The PDK used here is ASAP7 with modified .lib files: the timing, capacitance and power values were changed, while the .lef, .gds and wire RC files are unchanged. All results below are for the modified .lib, and differ from what the original PDK gives.

`src/rtl/neuron_input_loader_pkg.sv`:
```
// neuron_pkg: shared defaults and the loader state type for the LIF neuron
// input loader. NBYTES is the number of bus bytes that make up one frame.
package neuron_pkg;

  localparam int DEFAULT_N_STAGES = 5;
  localparam int DEFAULT_BYTE_W   = 8;
  localparam int DEFAULT_INPUTS   = 2 ** DEFAULT_N_STAGES;
  localparam int DEFAULT_NBYTES   = DEFAULT_INPUTS / DEFAULT_BYTE_W;

  typedef enum logic [1:0] {
    IDLE      = 2'd0,
    COLLECT_X = 2'd1,
    COLLECT_W = 2'd2
  } loader_state_t;

endpackage

```
`src/rtl/neuron_input_loader_if.sv`:
```
// neuron_input_loader_if: serial byte bus into the loader plus the committed
// frame outputs towards the neuron core. The master side is the byte source
// and frame consumer; the slave side is the loader itself.
interface neuron_input_loader_if
  import neuron_pkg::*;
#(
  parameter int INPUTS = DEFAULT_INPUTS,
  parameter int BYTE_W = DEFAULT_BYTE_W
);

  logic [BYTE_W-1:0] byte_in;
  logic              byte_valid;
  logic              load_weights;
  logic              abort;
  logic [INPUTS-1:0] x_out;
  logic [INPUTS-1:0] w_out;
  logic              x_valid;
  logic              w_valid;
  logic              busy;

  modport master (
    output byte_in, byte_valid, load_weights, abort,
    input  x_out, w_out, x_valid, w_valid, busy
  );

  modport slave (
    input  byte_in, byte_valid, load_weights, abort,
    output x_out, w_out, x_valid, w_valid, busy
  );

endinterface

```
`src/rtl/neuron_input_loader_byte_shift_reg.sv`:
```
// byte_shift_reg: staging shifter for one frame. Earlier bytes move towards
// the MSBs as new bytes enter at the LSB end. Only the bytes received before
// the final one need storage: shift_data combines them with the byte on the
// bus, which is exactly the full frame on the committing cycle.
module byte_shift_reg
  import neuron_pkg::*;
#(
  parameter int INPUTS = DEFAULT_INPUTS,
  parameter int BYTE_W = DEFAULT_BYTE_W
) (
  input  logic              clk,
  input  logic              reset,
  input  logic              clear,
  input  logic              shift_en,
  input  logic [BYTE_W-1:0] byte_in,
  output logic [INPUTS-1:0] shift_data
);

  if (INPUTS > BYTE_W) begin : g_shift
    logic [INPUTS-BYTE_W-1:0] held_q;

    assign shift_data = {held_q, byte_in};

    // Hold the bytes already received; clear wins over a shift.
    always_ff @(posedge clk) begin
      if (reset || clear) begin
        held_q <= '0;
      end else if (shift_en) begin
        held_q <= shift_data[INPUTS-BYTE_W-1:0];
      end
    end
  end else begin : g_single
    assign shift_data = byte_in;
  end

endmodule

```
`src/rtl/neuron_input_loader.sv`:
```
// neuron_input_loader: assembles the neuron's input-spike vector (x) and
// weight vector (w) from a serial byte bus and commits each completed frame
// to a stable output register with a one-cycle valid strobe.
// Optional feature macro: LOADER_TIMEOUT_EN discards a partial frame after
// TIMEOUT idle cycles; without it a partial frame waits indefinitely.
module neuron_input_loader
  import neuron_pkg::*;
#(
  parameter int N_STAGES = DEFAULT_N_STAGES,
  parameter int BYTE_W   = DEFAULT_BYTE_W,
  parameter int TIMEOUT  = 255
) (
  input  logic                  clk,
  input  logic                  reset,
  neuron_input_loader_if.slave  bus
);

  localparam int INPUTS = 2 ** N_STAGES;
  localparam int NBYTES = INPUTS / BYTE_W;
  localparam int CNT_W  = $clog2(NBYTES) + 1;
  localparam logic [CNT_W-1:0] LAST_CNT = CNT_W'(NBYTES - 1);

  if (N_STAGES < 3 || NBYTES < 1 || TIMEOUT < 1) begin : g_param_check
    $error("neuron_input_loader: unsupported parameter combination");
  end

  loader_state_t     state_q, state_d;
  logic [CNT_W-1:0]  cnt_q, cnt_d;
  logic [INPUTS-1:0] x_q, w_q;
  logic [INPUTS-1:0] frame_data;
  logic              x_valid_q, w_valid_q;
  logic              commit_x, commit_w;
  logic              target_w;
  logic              accept;
  logic              discard;
  logic              timeout_hit;

  // abort beats a byte on the same cycle, so that byte is never shifted in
  assign accept  = bus.byte_valid && !bus.abort;
  assign discard = bus.abort || timeout_hit;

  byte_shift_reg #(
    .INPUTS (INPUTS),
    .BYTE_W (BYTE_W)
  ) u_stage (
    .clk        (clk),
    .reset      (reset),
    .clear      (discard),
    .shift_en   (accept),
    .byte_in    (bus.byte_in),
    .shift_data (frame_data)
  );

`ifdef LOADER_TIMEOUT_EN
  localparam int IDLE_W = $clog2(TIMEOUT + 1);
  logic [IDLE_W-1:0] idle_cnt_q;

  assign timeout_hit = (state_q != IDLE) && !bus.byte_valid && !bus.abort &&
                       (idle_cnt_q == IDLE_W'(TIMEOUT - 1));

  // Count idle cycles inside a frame; any byte or a return to IDLE restarts it.
  always_ff @(posedge clk) begin
    if (reset || state_q == IDLE || bus.byte_valid || discard) begin
      idle_cnt_q <= '0;
    end else begin
      idle_cnt_q <= idle_cnt_q + 1'b1;
    end
  end
`else
  assign timeout_hit = 1'b0;
`endif

  // Next state, byte count and commit strobes; the target is latched by the
  // state on the first byte, so load_weights is ignored mid-frame.
  always_comb begin
    state_d  = state_q;
    cnt_d    = cnt_q;
    commit_x = 1'b0;
    commit_w = 1'b0;
    target_w = (state_q == IDLE) ? bus.load_weights : (state_q == COLLECT_W);
    if (discard) begin
      state_d = IDLE;
      cnt_d   = '0;
    end else if (accept) begin
      if (cnt_q == LAST_CNT) begin
        state_d  = IDLE;
        cnt_d    = '0;
        commit_w = target_w;
        commit_x = !target_w;
      end else begin
        state_d = target_w ? COLLECT_W : COLLECT_X;
        cnt_d   = cnt_q + 1'b1;
      end
    end
  end

  // State and byte counter registers.
  always_ff @(posedge clk) begin
    if (reset) begin
      state_q <= IDLE;
      cnt_q   <= '0;
    end else begin
      state_q <= state_d;
      cnt_q   <= cnt_d;
    end
  end

  // Committed frame registers; only the targeted vector is replaced.
  always_ff @(posedge clk) begin
    if (reset) begin
      x_q       <= '0;
      w_q       <= '0;
      x_valid_q <= 1'b0;
      w_valid_q <= 1'b0;
    end else begin
      x_valid_q <= commit_x;
      w_valid_q <= commit_w;
      if (commit_x) begin
        x_q <= frame_data;
      end
      if (commit_w) begin
        w_q <= frame_data;
      end
    end
  end

  assign bus.x_out   = x_q;
  assign bus.w_out   = w_q;
  assign bus.x_valid = x_valid_q;
  assign bus.w_valid = w_valid_q;
  assign bus.busy    = (state_q != IDLE);

endmodule

```
`src/flat_wrapper.sv`:
```
// flat-port wrapper written by rule: the top's interface ports become plain ports
module neuron_input_loader_flat import neuron_pkg::*;
#(
  parameter int N_STAGES = DEFAULT_N_STAGES,
  parameter int BYTE_W   = DEFAULT_BYTE_W,
  parameter int TIMEOUT  = 255
)
  (clk, reset, bus_byte_in, bus_byte_valid, bus_load_weights, bus_abort, bus_x_out, bus_w_out, bus_x_valid, bus_w_valid, bus_busy);
  neuron_input_loader_if #(.BYTE_W(BYTE_W)) bus_i ();
  input  logic clk;
  input  logic reset;
  input wire logic [$bits(bus_i.byte_in)-1:0] bus_byte_in;
  input wire logic [$bits(bus_i.byte_valid)-1:0] bus_byte_valid;
  input wire logic [$bits(bus_i.load_weights)-1:0] bus_load_weights;
  input wire logic [$bits(bus_i.abort)-1:0] bus_abort;
  output wire logic [$bits(bus_i.x_out)-1:0] bus_x_out;
  output wire logic [$bits(bus_i.w_out)-1:0] bus_w_out;
  output wire logic [$bits(bus_i.x_valid)-1:0] bus_x_valid;
  output wire logic [$bits(bus_i.w_valid)-1:0] bus_w_valid;
  output wire logic [$bits(bus_i.busy)-1:0] bus_busy;
  assign bus_i.byte_in = bus_byte_in;
  assign bus_i.byte_valid = bus_byte_valid;
  assign bus_i.load_weights = bus_load_weights;
  assign bus_i.abort = bus_abort;
  assign bus_x_out = bus_i.x_out;
  assign bus_w_out = bus_i.w_out;
  assign bus_x_valid = bus_i.x_valid;
  assign bus_w_valid = bus_i.w_valid;
  assign bus_busy = bus_i.busy;
  neuron_input_loader #(.N_STAGES(N_STAGES), .BYTE_W(BYTE_W), .TIMEOUT(TIMEOUT)) u_core (.clk(clk), .reset(reset), .bus(bus_i));
endmodule
```
`config.mk`:
```
export PLATFORM = asap7
export DESIGN_NAME = neuron_input_loader_flat
export DESIGN_NICKNAME = d
export VERILOG_FILES = /design/src/rtl/neuron_input_loader_pkg.sv /design/src/rtl/neuron_input_loader_if.sv /design/src/rtl/neuron_input_loader_byte_shift_reg.sv /design/src/rtl/neuron_input_loader.sv /design/src/flat_wrapper.sv
export SDC_FILE = /design/constraint.sdc
export NUM_CORES = 1
export LEC_CHECK = 0
export BUFFER_PORTS_ARGS = -buffer_cell BUFx4_ASAP7_75t_R
export CAP_MARGIN = 25
export CORE_UTILIZATION = 30
export CORNER = TC
export DETAILED_ROUTE_END_ITERATION = 7
export PLACE_DENSITY_LB_ADDON = 0.3
export SETUP_SLACK_MARGIN = 15.0
export SYNTH_ARGS = -nofsm -noshare
export SYNTH_HDL_FRONTEND = slang
export SYNTH_HIERARCHICAL = 1
export SYNTH_MINIMUM_KEEP_SIZE = 0
export SYNTH_SLANG_ARGS = --single-unit
export TC_NLDM_LIB_FILES = /design/modified/asap7sc7p5t_AO_RVT_TT_nldm_211120.lib /design/modified/asap7sc7p5t_INVBUF_RVT_TT_nldm_220122.lib /design/modified/asap7sc7p5t_OA_RVT_TT_nldm_211120.lib /design/modified/asap7sc7p5t_SIMPLE_RVT_TT_nldm_211120.lib /design/modified/asap7sc7p5t_SEQ_RVT_TT_nldm_220123.lib
```
`constraint.sdc`:
```
# times in ps, capacitances in fF
create_clock -name clk -period 460 [get_ports clk]
set_input_delay 23 -clock clk [delete_from_list [all_inputs] [get_ports clk]]
set_output_delay 23 -clock clk [all_outputs]
set_load 2 [all_outputs]
```
`asap7_excerpts/config.mk`:
```
# Some lines of asap7/config.mk
# A value set with ?= is a default, which the design's own settings replace.
export DONT_USE_CELLS          = *x1p*_ASAP7* *xp*_ASAP7*
export DONT_USE_CELLS          += SDF* ICG*
export PLACE_DENSITY ?= 0.60
export MIN_ROUTING_LAYER       ?= M2
export MIN_CLK_ROUTING_LAYER   ?= M4
export MAX_ROUTING_LAYER       ?= M7
```
`asap7_excerpts/tech.lef`:
```
# Some lines of asap7/lef/asap7_tech_1x_201209.lef
LAYER M1
  TYPE ROUTING ;
  DIRECTION VERTICAL ;
  PITCH 0.036 ;
  WIDTH 0.018 ;
END M1
LAYER M2
  TYPE ROUTING ;
  DIRECTION HORIZONTAL ;
  WIDTH 0.018 ;
  PITCH 0.045 0.036 ;
END M2
LAYER M3
  TYPE ROUTING ;
  DIRECTION VERTICAL ;
  PITCH 0.036 ;
  WIDTH 0.018 ;
END M3
LAYER M4
  TYPE ROUTING ;
  DIRECTION HORIZONTAL ;
  PITCH 0.048 ;
  WIDTH 0.024 ;
END M4
LAYER M5
  TYPE ROUTING ;
  DIRECTION VERTICAL ;
  PITCH 0.048 ;
  WIDTH 0.024 ;
END M5
LAYER M6
  TYPE ROUTING ;
  DIRECTION HORIZONTAL ;
  PITCH 0.064 ;
  WIDTH 0.032 ;
END M6
LAYER M7
  TYPE ROUTING ;
  DIRECTION VERTICAL ;
  PITCH 0.064 ;
  WIDTH 0.032 ;
  TYPE ROUTING ;
  DIRECTION VERTICAL ;
END M7
# Some lines of asap7/lef/asap7sc7p5t_28_R_1x_220121a.lef
SITE asap7sc7p5t
  CLASS CORE ;
  SIZE 0.054 BY 0.270 ;
END asap7sc7p5t
```
`asap7_excerpts/setRC.tcl`:
```
# Some lines of asap7/setRC.tcl
# kohm/um and fF/um, for estimates until the routed wires are extracted.
set_layer_rc -layer M2 -resistance 4.62311E-02 -capacitance 1.84542E-01
set_layer_rc -layer M3 -resistance 3.63251E-02 -capacitance 1.53955E-01
set_layer_rc -layer M4 -resistance 2.03083E-02 -capacitance 1.89434E-01
set_layer_rc -layer M5 -resistance 1.93005E-02 -capacitance 1.71593E-01
set_layer_rc -layer M6 -resistance 1.18619E-02 -capacitance 1.76146E-01
set_layer_rc -layer M7 -resistance 1.25311E-02 -capacitance 1.47030E-01
set_wire_rc -signal -resistance 3.23151E-02 -capacitance 1.73323E-01
set_wire_rc -clock -resistance 5.13971E-02 -capacitance 1.44549E-01
```
`asap7_excerpts/modified/cells.lib`:
```
/* modified .lib: these are not the original PDK's values */
/* An excerpt, not the whole library; the values are the modified ones that the flow read. Cells:
   for some kinds of gate, the type with the most instances after synthesis of run 1. Some cells of
   the worst setup path after synthesis of run 1 are included. Delay tables are given for some arcs
   of that path, cut to the rows and columns near its slews and loads. Where several tables fit an
   arc's edges, the slowest sets its delay; tables that set no delay on this path are left out.
   Further tables are examples, with their first few index points only. Units and nominal
   conditions, the same in each file, are given once. Other cells, attributes and tables are
   omitted. */
/* /design/modified/asap7sc7p5t_AO_RVT_TT_nldm_211120.lib (modified) */
library (asap7sc7p5t_AO_RVT_TT_nldm_211120) {
  delay_model : table_lookup;
  capacitive_load_unit (1,ff);
  leakage_power_unit : "1pW";
  time_unit : "1ps";
  voltage_unit : "1V";
  nom_voltage : 0.7;
  lu_table_template (delay_template_7x7_x1) {
    variable_1 : input_net_transition;
    variable_2 : total_output_net_capacitance;
  }
  cell (AO21x1_ASAP7_75t_R) {
    area : 0.08748;
    leakage_power () {
      value : 151.666;
    }
    pin (Y) {
      direction : output;
      function : "(A1 * A2) + (B)";
      max_capacitance : 46.08;
      timing () {
        related_pin : "A1";
        timing_sense : positive_unate;
        timing_type : combinational;
        cell_rise (delay_template_7x7_x1) {
          index_1 ("5, 10, 20");
          index_2 ("0.72, 1.44");
          values ( \
            "22.0453, 26.3723", \
            "23.5102, 27.835", \
            "26.2009, 30.5303" \
          );
        }
      }
    }
    pin (A1) {
      direction : input;
      capacitance : 0.44482;
    }
    pin (A2) {
      direction : input;
      capacitance : 0.456016;
    }
    pin (B) {
      direction : input;
      capacitance : 0.45659;
    }
  }
}
/* /design/modified/asap7sc7p5t_INVBUF_RVT_TT_nldm_220122.lib (modified) */
library (asap7sc7p5t_INVBUF_RVT_TT_nldm_211120) {
  lu_table_template (delay_template_7x7_x1) {
    variable_1 : input_net_transition;
    variable_2 : total_output_net_capacitance;
  }
  power_lut_template (power_template_7x7_x1) {
    variable_1 : input_transition_time;
    variable_2 : total_output_net_capacitance;
  }
  cell (BUFx2_ASAP7_75t_R) {
    area : 0.0729;
    leakage_power () {
      value : 120.055;
    }
    pin (Y) {
      direction : output;
      function : "A";
      max_capacitance : 92.16;
      internal_power () {
        related_pin : "A";
        rise_power (power_template_7x7_x1) {
          index_1 ("5, 10");
          index_2 ("1.44, 2.88");
          values ( \
            "0.194648, 0.203956", \
            "0.190566, 0.199101" \
          );
        }
      }
    }
    pin (A) {
      direction : input;
      capacitance : 0.518251;
    }
  }
  cell (BUFx6f_ASAP7_75t_R) {
    area : 0.1458;
    pin (Y) {
      direction : output;
      function : "A";
      max_capacitance : 184.32;
      timing () {
        related_pin : "A";
        timing_sense : positive_unate;
        timing_type : combinational;
        cell_fall (delay_template_7x7_x1) {
          index_1 ("10, 20, 40");
          index_2 ("2.88, 5.76, 11.52");
          values ( \
            "29.889, 33.6922, 40.0591", \
            "35.9301, 39.6793, 46.0469", \
            "46.0926, 50.0279, 56.6167" \
          );
        }
      }
    }
    pin (A) {
      direction : input;
      capacitance : 1.16678;
    }
  }
  cell (INVx1_ASAP7_75t_R) {
    area : 0.04374;
    leakage_power () {
      value : 50.6472;
    }
    pin (Y) {
      direction : output;
      function : "!A";
      max_capacitance : 46.08;
      timing () {
        related_pin : "A";
        timing_sense : negative_unate;
        timing_type : combinational;
        cell_rise (delay_template_7x7_x1) {
          index_1 ("5, 10, 20");
          index_2 ("0.72, 1.44");
          values ( \
            "6.69994, 9.54601", \
            "8.43838, 11.2674", \
            "11.2454, 14.8105" \
          );
        }
      }
    }
    pin (A) {
      direction : input;
      capacitance : 0.675722;
    }
  }
}
/* /design/modified/asap7sc7p5t_OA_RVT_TT_nldm_211120.lib (modified) */
library (asap7sc7p5t_OA_RVT_TT_nldm_211120) {
  lu_table_template (delay_template_7x7_x1) {
    variable_1 : input_net_transition;
    variable_2 : total_output_net_capacitance;
  }
  power_lut_template (power_template_7x7_x1) {
    variable_1 : input_transition_time;
    variable_2 : total_output_net_capacitance;
  }
  cell (OA211x2_ASAP7_75t_R) {
    area : 0.11664;
    leakage_power () {
      value : 152.108;
    }
    pin (Y) {
      direction : output;
      function : "(A1 * B * C) + (A2 * B * C)";
      max_capacitance : 92.16;
      timing () {
        related_pin : "B";
        timing_sense : positive_unate;
        timing_type : combinational;
        when : "(A1 * A2 * C)";
        cell_fall (delay_template_7x7_x1) {
          index_1 ("10, 20");
          index_2 ("1.44, 2.88");
          values ( \
            "47.886, 53.1415", \
            "52.1765, 57.4067" \
          );
        }
      }
      internal_power () {
        related_pin : "C";
        when : "(!A1 * A2 * B)";
        rise_power (power_template_7x7_x1) {
          index_1 ("5, 10");
          index_2 ("1.44, 2.88, 5.76");
          values ( \
            "0.253607, 0.261937, 0.27258", \
            "0.250951, 0.259469, 0.270843" \
          );
        }
      }
    }
    pin (A1) {
      direction : input;
      capacitance : 0.361188;
    }
    pin (A2) {
      direction : input;
      capacitance : 0.382512;
    }
    pin (B) {
      direction : input;
      capacitance : 0.291421;
    }
    pin (C) {
      direction : input;
      capacitance : 0.299296;
    }
  }
}
/* /design/modified/asap7sc7p5t_SIMPLE_RVT_TT_nldm_211120.lib (modified) */
library (asap7sc7p5t_SIMPLE_RVT_TT_nldm_211120) {
  lu_table_template (delay_template_7x7_x1) {
    variable_1 : input_net_transition;
    variable_2 : total_output_net_capacitance;
  }
  cell (AND2x2_ASAP7_75t_R) {
    area : 0.08748;
    leakage_power () {
      value : 188.73;
    }
    pin (Y) {
      direction : output;
      function : "(A * B)";
      max_capacitance : 92.16;
      timing () {
        related_pin : "A";
        timing_sense : positive_unate;
        timing_type : combinational;
        cell_rise (delay_template_7x7_x1) {
          index_1 ("5, 10, 20");
          index_2 ("1.44, 2.88, 5.76");
          values ( \
            "27.4702, 32.5357, 41.3365", \
            "29.1826, 34.2328, 43.0675", \
            "32.4461, 37.4877, 46.2998" \
          );
        }
      }
    }
    pin (A) {
      direction : input;
      capacitance : 0.44466;
    }
    pin (B) {
      direction : input;
      capacitance : 0.484216;
    }
  }
  cell (NAND2x1_ASAP7_75t_R) {
    area : 0.08748;
    leakage_power () {
      value : 142.327;
    }
    pin (Y) {
      direction : output;
      function : "(!A) + (!B)";
      max_capacitance : 46.08;
      timing () {
        related_pin : "A";
        timing_sense : negative_unate;
        timing_type : combinational;
        cell_rise (delay_template_7x7_x1) {
          index_1 ("5, 10");
          index_2 ("0.72, 1.44");
          values ( \
            "14.1129, 18.1442", \
            "16.4458, 20.6094" \
          );
        }
      }
    }
    pin (A) {
      direction : input;
      capacitance : 0.970379;
    }
    pin (B) {
      direction : input;
      capacitance : 0.970524;
    }
  }
  cell (NOR2x1_ASAP7_75t_R) {
    area : 0.08748;
    leakage_power () {
      value : 107.502;
    }
    pin (Y) {
      direction : output;
      function : "(!A * !B)";
      max_capacitance : 46.08;
      timing () {
        related_pin : "A";
        timing_sense : negative_unate;
        timing_type : combinational;
        cell_rise (delay_template_7x7_x1) {
          index_1 ("5, 10");
          index_2 ("0.72, 1.44");
          values ( \
            "9.49606, 12.3667", \
            "11.0345, 13.9278" \
          );
        }
      }
    }
    pin (A) {
      direction : input;
      capacitance : 0.981333;
    }
    pin (B) {
      direction : input;
      capacitance : 0.996836;
    }
  }
  cell (OR3x1_ASAP7_75t_R) {
    area : 0.08748;
    leakage_power () {
      value : 109.653;
    }
    pin (Y) {
      direction : output;
      function : "(A) + (B) + (C)";
      max_capacitance : 46.08;
    }
    pin (A) {
      direction : input;
      capacitance : 0.573764;
    }
    pin (B) {
      direction : input;
      capacitance : 0.53647;
    }
    pin (C) {
      direction : input;
      capacitance : 0.536748;
    }
  }
  cell (OR5x1_ASAP7_75t_R) {
    area : 0.11664;
    pin (Y) {
      direction : output;
      function : "(A) + (B) + (C) + (D) + (E)";
      max_capacitance : 46.08;
      timing () {
        related_pin : "B";
        timing_sense : positive_unate;
        timing_type : combinational;
        cell_fall (delay_template_7x7_x1) {
          index_1 ("20, 40, 80");
          index_2 ("0.72, 1.44, 2.88");
          values ( \
            "72.5904, 80.1851, 92.289", \
            "79.92, 87.409, 99.5028", \
            "92.8271, 100.641, 113.192" \
          );
        }
      }
    }
    pin (A) {
      direction : input;
      capacitance : 0.501161;
    }
    pin (B) {
      direction : input;
      capacitance : 0.455577;
    }
    pin (C) {
      direction : input;
      capacitance : 0.453966;
    }
    pin (D) {
      direction : input;
      capacitance : 0.454577;
    }
    pin (E) {
      direction : input;
      capacitance : 0.490766;
    }
  }
}
/* /design/modified/asap7sc7p5t_SEQ_RVT_TT_nldm_220123.lib (modified) */
library (asap7sc7p5t_SEQ_RVT_TT_nldm_220123) {
  lu_table_template (delay_template_7x7) {
    variable_1 : input_net_transition;
    variable_2 : total_output_net_capacitance;
  }
  power_lut_template (passive_power_template_7x1) {
    variable_1 : input_transition_time;
  }
  cell (DFFHQNx1_ASAP7_75t_R) {
    area : 0.2916;
    leakage_power () {
      value : 323.929;
    }
    pin (QN) {
      direction : output;
      function : "IQN";
      max_capacitance : 46.08;
      timing () {
        related_pin : "CLK";
        timing_sense : non_unate;
        timing_type : rising_edge;
        cell_fall (delay_template_7x7) {
          index_1 ("5, 10, 20");
          index_2 ("1.44, 2.88");
          values ( \
            "57.2109, 66.6077", \
            "59.1741, 68.5719", \
            "62.8725, 72.2684" \
          );
        }
      }
    }
    pin (CLK) {
      direction : input;
      capacitance : 0.450999;
      internal_power () {
        when : "(!D * !QN)";
        fall_power (passive_power_template_7x1) {
          index_1 ("5, 10");
          values ( \
            "0.734511, 0.730118" \
          );
        }
      }
    }
    pin (D) {
      direction : input;
      capacitance : 0.530881;
    }
    ff (IQN,IQNN) {
      clocked_on : "CLK";
      next_state : "!D";
    }
  }
}
```
The following results are with the modified .lib, not the original.
### The excerpt's cells in the synthesized netlist of run 1

Instances and area
* INVx1: number 97, area 4.243 µm²
* DFFHQNx1: number 95, area 27.702 µm²
* OA211x2: number 80, area 9.331 µm²
* BUFx2: number 71, area 5.176 µm²
* OR3x1: number 34, area 2.974 µm²
* BUFx6f: number 33, area 4.811 µm²
* AO21x1: number 33, area 2.887 µm²
* NAND2x1: number 21, area 1.837 µm²
* NOR2x1: number 11, area 0.962 µm²
* AND2x2: number 9, area 0.787 µm²
* OR5x1: number 1, area 0.117 µm²
* other types (7): number 45, area 4.155 µm²
* all cells: number 530, area 64.983 µm²

### Slew, load and delay along the worst setup path after synthesis of run 1

Ideal clock, no wire load.

* path type: register to register
* clock arrival at the launching flip-flop: 0.0 ps

Arcs
* DFFHQNx1: pins CLK to QN, transitions rise to fall, input slew 0.0 ps, fanout 4, load capacitance 2.11 fF, cell delay 59.6 ps, arrival at the output 59.6 ps
* OR5x1: pins B to Y, transitions fall to fall, input slew 33.5 ps, fanout 1, load capacitance 1.17 fF, cell delay 82.2 ps, arrival at the output 141.8 ps
* BUFx6f: pins A to Y, transitions fall to fall, input slew 32.8 ps, fanout 9, load capacitance 7.18 fF, cell delay 47.9 ps, arrival at the output 189.8 ps
* BUFx6f: pins A to Y, transitions fall to fall, input slew 22.9 ps, fanout 10, load capacitance 5.37 fF, cell delay 40.7 ps, arrival at the output 230.4 ps
* OR3x1: pins C to Y, transitions fall to fall, input slew 18.7 ps, fanout 1, load capacitance 0.29 fF, cell delay 48.0 ps, arrival at the output 278.4 ps
* OA211x2: pins B to Y, transitions fall to fall, input slew 15.8 ps, fanout 1, load capacitance 1.17 fF, cell delay 49.4 ps, arrival at the output 327.8 ps
* BUFx6f: pins A to Y, transitions fall to fall, input slew 19.1 ps, fanout 1, load capacitance 0.53 fF, cell delay 32.3 ps, arrival at the output 360.1 ps

* data arrival time: 360.1 ps
* data required time: 453.4 ps
* slack: 93.3 ps

The following results are with the modified .lib, not the original.
==> metrics.cfg, run 1 <==
[placement]
place.gp.congestion = 0.507
portBuffers = 79
dpl.hpwl_um = 876
post-place-ws_ps = 75.6
place_inst = 594
placed_area_sq_um = 64.5

[finish]
antennaDiodeCount = 0
layout_commonest_cell = INVx1
final_nets = 537
multi_input_comb_area_sq_um = 20.6
final_core_util = 0.320
layout.cells.most_common_list = INVx1 (97), DFFHQNx1 (95), BUFx4 (88), OA211x2 (80), OR3x1 (34)
instances_no_fill = 637
area_growth_pct = 5.41
seq_area_sq_um = 27.7
final_cell_area_sq_um = 68.5
fillers = 996
layout-drive-gt1-share = 0.435

[grt]
grt_max_degree = 66
grt_pass1_wl_um = 1910
grt_pass1_vias = 3793
grt.total_usage = 0.0542
grt_overflow = 0

[critical_path]
path_delay_family = simple AND/OR/NAND/NOR gates
cp_max_fo = 22
crit_slowest_cell = OR5x1
critPathKind = reg2reg
critPathLaunchType = flop
required_ps = 579
crit_chain = OR5x1 > BUFx3 > OR3x1 > OA211x2
cp.arrival_ps = 492
cp_num_buf_inv = 1
worstSetupEndpointType = flop
slowest_delay_ps = 95

[detailed_routing]
drt_iter0_markers = 71
via_per_inst = 6.24
drtPass1Iterations = 4
wire_per_inst_um = 1.93
num_vias = 3976
wl_um = 1230
drc_errors = 0
drtAntennaViolNets = 0

[power_and_ir_drop]
pwr-share-comb = 0.058
p_total_mw = 0.493
p_int_mw = 0.395
p_per_area_nw_per_um2 = 7200
clockPowerShare = 0.304
leakagePower_nw = 81.6
p_seq_frac = 0.638
swShare = 0.200
p_sw_mw = 0.0986
peakVddDrop_mv = 2.25

[floorplan]
rows = 54
initial_utilization = 0.303
die_w_um = 16.7
core_sq_um = 214
die_h_um = 16.7
die-area_sq_um = 279
io_pins = 80

[clock_network]
cts-buffers-inserted = 9
ctsResizeCount = 0
cts.sinks = 95
clockBufferDepth = 2
cts-root-buf = BUFx4
cts_setup_buffers = 0
cts_tree = done
cts.reportedPaths.clkPinSlew_ps = 48
clk_latency_ps = 117
cts_max_level = 3

[sta]
period_share = 0.812
fmax_mhz = 2680
whs_ps = 10.7
rsz0062_at_grt = false
tightest_slew_ps = 250
relSlewSlack = 0.218
final_hold_viol_count = 0
tns_ps = 0
final-setup-viol-count = 0
finalCriticalPeriod_ps = 373
timing.final.ws_setup_ps = 86.5
report.final.slew_viol_count = 0
finClkSkew_ps = 7.18

[synth]
synth_cells = 530
syn_nets = 543
synth_warnings = 34
yosysSeqAreaShare = 0.426
synth.distinct_cells = 18
netlist.top_cell.by_area = DFFHQNx1
synth_area_leaders = DFFHQNx1 (43%), OA211x2 (14%), BUFx2 (8.0%), BUFx6f (7.4%), INVx1 (6.5%)
avgSynthCellArea_sq_um = 0.123
ys_ff_latch = 95
synth_top_area_share = 0.426
synth_area_sq_um = 65.0

[outcome]
status = finished, final reports clean

[worst_hold_path]
hold_path_class = in2reg

[run]
maxCapViolCount = 0

==> worst paths after layout <==
path | from | end | slack (ps) | cells past startpoint
setup / recovery | u_core/cnt_q[0] | u_core/bus.w_out[19] | 87 | 4
hold / removal | bus_byte_in[1] | u_core/u_stage/g_shift.held_q[1] | 11 | 4
setup reg to reg | u_core/cnt_q[0] | u_core/bus.w_out[19] | 87 | 4
hold reg to reg | u_core/cnt_q[2] | u_core/cnt_q[2] | 74 | 2
==> worst reg2reg max path, delay by kind of cell, from the launching register on <==
kind / cells / stage delay [ps]
buffers and inverters: 1 / 78
AND/OR/NAND/NOR: 2 / 170
AO/OA/AOI/OAI: 1 / 50
flip-flops: 1 / 78
==> synth_stat cells <==
master	count
AND4x1	2
NAND2x1	21
BUFx2	71
OA211x2	80
AND2x2	9
BUFx6f	33
DFFHQNx1	95
OR3x1	34
BUFx3	27
OR5x1	1
INVx1	97
OAI21x1	1
NOR2x1	11
AND5x1	1
INVx3	1
OA21x2	10
AND3x1	3
AO21x1	33
==> metal layers <==
layer,vias to the layer above,routed length (um),track usage
M1,1603,-,-
M2,2164,495,0.112
M3,161,607,0.111
M4,48,92,0.0275
M5,0,32,0.0136
M6,0,0,0
M7,-,0,0
==> flip-flops by register name (all words and copies together), names as in the netlist <==
signal	cells
u_core/bus.w_out	32
u_core/bus.x_out	32
u_core/u_stage/g_shift.held_q	24
u_core/cnt_q	3
u_core/state_q	2
u_core/bus.w_valid	1
u_core/bus.x_valid	1
==> what timing repair did <==
item                       4_1_cts  5_1_grt
hold endpoints to repair        30        0
hold buffers                    25        0
setup endpoints to repair        0        0
==> logic make-up (layout without fill, tap and decap cells) <==
group,Yosys count,after routing,synth area share
flops,95,95,0.426
compound gates,124,124,0.206
buf+inv,229,228,0.256
simple gates,82,82,0.112
==> power by group through the flow <==
stage | sequential, mW | combinational (mW) | clock [mW]
3_3_place_gp | 0.329 | 0.0237 | 0
5_1_grt | 0.315 | 0.0301 | 0.159
4_1_cts | 0.315 | 0.0275 | 0.152
2_1_floorplan | 0.329 | 0.0236 | 0
3_5_place_dp | 0.329 | 0.0237 | 0
6_report | 0.315 | 0.0286 | 0.150
==> final cells by class <==
cell class / instances / area share
clock inverter: 3 / 0.00383
sequential: 95 / 0.404
multi-input combinational: 206 / 0.301
tap: 108 / 0.0460
timing repair buffer: 114 / 0.160
inverter: 98 / 0.0630
clock buffer: 13 / 0.0213
Note: power is estimated with default switching activity, not from simulation.
==> run 2: changes to the inputs <==
==> constraint.sdc (replaced) <==
# times in ps, capacitances in fF
create_clock -name clk -period 360 [get_ports clk]
set_input_delay 18 -clock clk [delete_from_list [all_inputs] [get_ports clk]]
set_output_delay 18 -clock clk [all_outputs]
set_load 2 [all_outputs]
The following results are with the modified .lib, not the original.
==> run 2 against run 1 <==
Effect of this change: the flow now finishes with violations (setup timing); largest cell class unchanged; highest routed layer unchanged; setup slack worse by 94 ps; die area did not move; worst hold slack worse by 3.1 ps.
==> metrics.cfg, run 2 (synthesized netlist as in run 1, its figures left out) <==
[detailed_routing]
wire_per_inst_um = 1.94
num_vias = 3969
drc_errors = 0
drtPass1Iterations = 4
drtAntennaViolNets = 0
drt_iter0_markers = 118
wl_um = 1250
via_per_inst = 6.18

[grt]
grt_pass1_vias = 3733
grt_max_degree = 66
grt_pass1_wl_um = 1900
grt_overflow = 0
grt.total_usage = 0.0539

[critical_path]
crit_chain = OR5x2 > BUFx6f > OR3x1 > OA211x2
cp_max_fo = 17
required_ps = 475
critPathKind = reg2reg
cp.arrival_ps = 483
worstSetupEndpointType = flop
crit_slowest_cell = OR5x2
critPathLaunchType = flop
slowest_delay_ps = 120

[worst_hold_path]
hold_path_class = in2reg

[clock_network]
cts.reportedPaths.clkPinSlew_ps = 46
clk_latency_ps = 117
cts-buffers-inserted = 9
cts-root-buf = BUFx4
cts_max_level = 3
cts.sinks = 95
clockBufferDepth = 2
cts_tree = done

[sta]
relSlewSlack = 0.589
tightest_slew_ps = 132
final_hold_viol_count = 0
fmax_mhz = 2720
finClkSkew_ps = 7.28
period_share = 1.02
timing.final.ws_setup_ps = -7.90
finalCriticalPeriod_ps = 368
rsz0062_at_grt = true
whs_ps = 7.57
final-setup-viol-count = 29
report.final.slew_viol_count = 0

[power_and_ir_drop]
p_int_mw = 0.497
peakVddDrop_mv = 2.22
p_per_area_nw_per_um2 = 8890
p_seq_frac = 0.651
swShare = 0.194
p_total_mw = 0.617
pwr-share-comb = 0.061
leakagePower_nw = 83.7
p_sw_mw = 0.120
clockPowerShare = 0.288

[placement]
post-place-ws_ps = -8.78
placed_area_sq_um = 65.7
portBuffers = 79
place.gp.congestion = 0.521
dpl.hpwl_um = 888

[floorplan]
initial_utilization = 0.303
io_pins = 80
rows = 54
die-area_sq_um = 279
die_w_um = 16.7
die_h_um = 16.7
core_sq_um = 214

[finish]
area_growth_pct = 6.87
multi_input_comb_area_sq_um = 20.8
layout.cells.most_common_list = INVx1 (97), DFFHQNx1 (95), BUFx4 (88), OA211x2 (80), OR3x1 (34)
final_nets = 544
seq_area_sq_um = 27.7
fillers = 1010
antennaDiodeCount = 0
layout_commonest_cell = INVx1
layout-drive-gt1-share = 0.444
final_cell_area_sq_um = 69.4

[outcome]
status = finished, violations left
violations = setup timing

[run]
maxCapViolCount = 0

==> run 2: repair_timing <==
item,CTS,global route
gates resized for setup,2,6
pin swaps,0,0
endpoints found under the setup margin,44,64
cloned,0,1
setup buffers,0,0
endpoints found under the hold margin,30,4
hold buffers,20,4
==> run 2: final cells by class <==
class                   count  share of cell area
multi-input cells         206               0.300
clock inverters             3             0.00294
flip-flops and latches     95               0.399
well taps                 108              0.0453
repair buffers            121               0.172
clock buffers              11              0.0189
inverters                  98              0.0621
==> run 2: metal layers <==
layer	vias to the layer above	wire [um]	global-route usage
M7	-	0	0
M6	0	0	0
M5	0	31	0.0116
M4	46	92	0.0251
M3	194	608	0.109
M2	2114	514	0.117
M1	1615	-	-
==> run 2: power by group through the flow <==
stage / registers, mW / clock network [mW] / logic [mW]
3_3_place_gp: 0.421 / 0 / 0.0327
5_1_grt: 0.402 / 0.190 / 0.0396
3_5_place_dp: 0.421 / 0 / 0.0330
4_1_cts: 0.402 / 0.181 / 0.0369
6_report: 0.402 / 0.178 / 0.0375
2_1_floorplan: 0.421 / 0 / 0.0305
==> run 2: critical path: cells and delay by family, from the launching register on <==
family                 cells  cell delay (ps)
and+or+nand+nor            2              175
DFF                        1               74
buffers and inverters      1               62
AOI/OAI and AO/OA          1               49
==> run 2: path summary, 6_finish.rpt <==
| kind | start | end | slack, ps | cells after the start |
|---|---|---|---|---|
| hold / removal | bus_byte_in[3] | u_core/u_stage/g_shift.held_q[3] | 8 | 4 |
| hold reg to reg | u_core/cnt_q[2] | u_core/cnt_q[2] | 79 | 2 |
| setup / recovery | u_core/cnt_q[1] | u_core/bus.w_out[6] | -8 | 4 |
| setup reg to reg | u_core/cnt_q[1] | u_core/bus.w_out[6] | -8 | 4 |
==> run 2: per-stage QoR <==
| stage | cells | utilization | TNS, ps |
|---|---|---|---|
| 4_1_cts | 637 | 0.321 | -86.8 |
| 5_1_grt | 642 | 0.324 | -347 |
| 3_3_place_gp | 603 | 0.307 | -94.9 |
| 3_5_place_dp | 603 | 0.307 | -207 |
| 2_1_floorplan | 530 | - | -179 |
| 6_report | 642 | 0.324 | -148 |
==> run 3: changes to the inputs <==
--- a/config.mk
+++ b/config.mk
@@ -11,7 +11,7 @@
 export CORNER = TC
 export DETAILED_ROUTE_END_ITERATION = 7
 export PLACE_DENSITY_LB_ADDON = 0.3
-export SETUP_SLACK_MARGIN = 15.0
+export SETUP_SLACK_MARGIN = 40.0
 export SYNTH_ARGS = -nofsm -noshare
 export SYNTH_HDL_FRONTEND = slang
 export SYNTH_HIERARCHICAL = 1
The following results are with the modified .lib, not the original.
==> run 3 against run 2 <==
Effect of this change: the flow still finishes with violations (setup timing); critical path type unchanged; combinational power grew 10%; sequential power is essentially flat; global-route usage grew 0.19 points; non-clock buffer count grew 17; sequential share of layout area shrank 1.0 points; via count grew 2.3%.
==> metrics.cfg, run 3 (synthesized netlist as in run 1, its figures left out) <==
[outcome]
status = finished, violations left
violations = setup timing

[detailed_routing]
wl_um = 1320
drc_errors = 0
drtPass1Iterations = 5
drt_iter0_markers = 75
drtAntennaViolNets = 0
num_vias = 4061
wire_per_inst_um = 2.00
via_per_inst = 6.13

[critical_path]
slowest_delay_ps = 130
r2r-start = u_core/cnt_q[0]
reg2reg_depth = 4
cp.arrival_ps = 489
critPathLaunchType = flop
r2r_slack_ps = -13
crit_chain = OR5x2 > BUFx4f > OR3x1 > OA211x2
cp_num_buf_inv = 1
critPathKind = reg2reg
cp_max_fo = 8
path_delay_family = simple AND/OR/NAND/NOR gates
rr_endpoint = u_core/bus.w_out[2]
crit_slowest_cell = OR5x2
required_ps = 476
worstSetupEndpointType = flop

[power_and_ir_drop]
p_total_mw = 0.634
pwr-share-comb = 0.065
p_seq_frac = 0.634
p_per_area_nw_per_um2 = 8890
swShare = 0.206
clockPowerShare = 0.301
peakVddDrop_mv = 2.36
p_int_mw = 0.503
leakagePower_nw = 86.5
p_sw_mw = 0.131

[grt]
grt_pass1_vias = 3792
grt.total_usage = 0.0559
grt_pass1_wl_um = 1980
grt_max_degree = 33
grt_overflow = 0

[worst_hold_path]
hp-start = bus_byte_in[6]
hold_depth = 4
hold_end = u_core/u_stage/g_shift.held_q[6]
hold_path_class = in2reg

[sta]
fmax_mhz = 2680
rsz0062_at_grt = true
final-setup-viol-count = 47
report.final.slew_viol_count = 0
relSlewSlack = 0.506
finClkSkew_ps = 7.56
period_share = 1.04
timing.final.ws_setup_ps = -12.9
final_hold_viol_count = 0
whs_ps = 11.4
finalCriticalPeriod_ps = 373
tightest_slew_ps = 158

[finish]
antennaDiodeCount = 0
area_growth_pct = 9.74
fillers = 1049
layout-drive-gt1-share = 0.466
layout_commonest_cell = INVx1
final_nets = 562
layout.cells.most_common_list = INVx1 (96), DFFHQNx1 (95), BUFx4 (87), OA211x2 (80), OR3x1 (34)

[floorplan]
die_h_um = 16.7
core_sq_um = 214
die-area_sq_um = 279
initial_utilization = 0.303
io_pins = 80
die_w_um = 16.7
rows = 54

[run]
maxCapViolCount = 0

[clock_network]
cts-root-buf = BUFx4
clockBufferDepth = 2
cts.reportedPaths.clkPinSlew_ps = 46
cts.sinks = 95
cts_tree = done
clk_latency_ps = 117
cts_max_level = 3
cts-buffers-inserted = 9

[placement]
dpl.hpwl_um = 905
portBuffers = 79
place.gp.congestion = 0.517

## run 3: repair_timing
| action | in CTS | in global routing |
|---|---|---|
| setup buffers | 3 | 1 |
| resized for setup | 8 | 9 |
| endpoints found under the hold margin | 30 | 7 |
| gates cloned | 2 | 3 |
| setup endpoints to repair | 66 | 66 |
| pin swaps | 8 | 10 |
| hold buffers | 25 | 7 |
## run 3: routing by layer
metal | share of wire | wire length, um | global-route usage | vias up
M1 | - | - | - | 1654
M2 | 0.41 | 540 | 0.120 | 2181
M3 | 0.50 | 659 | 0.114 | 181
M4 | 0.072 | 95 | 0.0269 | 45
M5 | 0.021 | 28 | 0.0106 | 0
M6 | 0 | 0 | 0 | 0
M7 | 0 | 0 | 0 | -
## run 3: final cells by class
type / count / area (sq um) / share of cell area
clock inverters: 6 / 0.467 / 0.00654
well taps: 108 / 3.15 / 0.0442
inverters: 98 / 4.33 / 0.0607
clock buffers: 10 / 1.24 / 0.0174
repair buffers: 138 / 13.5 / 0.189
flip-flops and latches: 95 / 27.7 / 0.388
multi-input cells: 207 / 21.0 / 0.294
## run 3: per-stage QoR
stage               worst slack (ps)  utilization  area [sq um]  std cells  TNS [ps]
floorplan                      -6.66            -          66.0        530      -179
global placement               -2.82        0.309          66.1        605     -3.63
detailed placement             -5.52        0.309          66.1        605     -20.0
CTS                            -11.3        0.328          70.3        651      -222
global route                   -20.6        0.333          71.3        662      -727
finish                         -12.9        0.333          71.3        662      -337
## run 3: how the worst max path moves through the flow
stage                                from                   end  slack (ps)  cells after the start
after floorplan           u_core/cnt_q[0]  u_core/bus.w_out[10]          -7                      6
after global placement     bus_byte_valid   u_core/bus.w_out[8]          -3                      6
after detailed placement  u_core/cnt_q[0]   u_core/bus.w_out[8]          -6                      4
after CTS                 u_core/cnt_q[0]  u_core/bus.w_out[30]         -11                      4
after global routing      u_core/cnt_q[2]   u_core/bus.w_out[8]         -21                      5
final                     u_core/cnt_q[0]   u_core/bus.w_out[2]         -13                      4
## run 3: worst min-delay path, stage by stage
cell and delay, ps:
BUFx2 25, BUFx4 46, AND2x2 32, OA21x2 30
## run 3: power groups by stage
stage          logic, mW  registers, mW  clock network (mW)
2_1_floorplan     0.0307          0.421                   0
3_3_place_gp      0.0338          0.421                   0
3_5_place_dp      0.0340          0.421                   0
4_1_cts           0.0395          0.402               0.193
5_1_grt           0.0434          0.402               0.202
6_report          0.0413          0.402               0.190
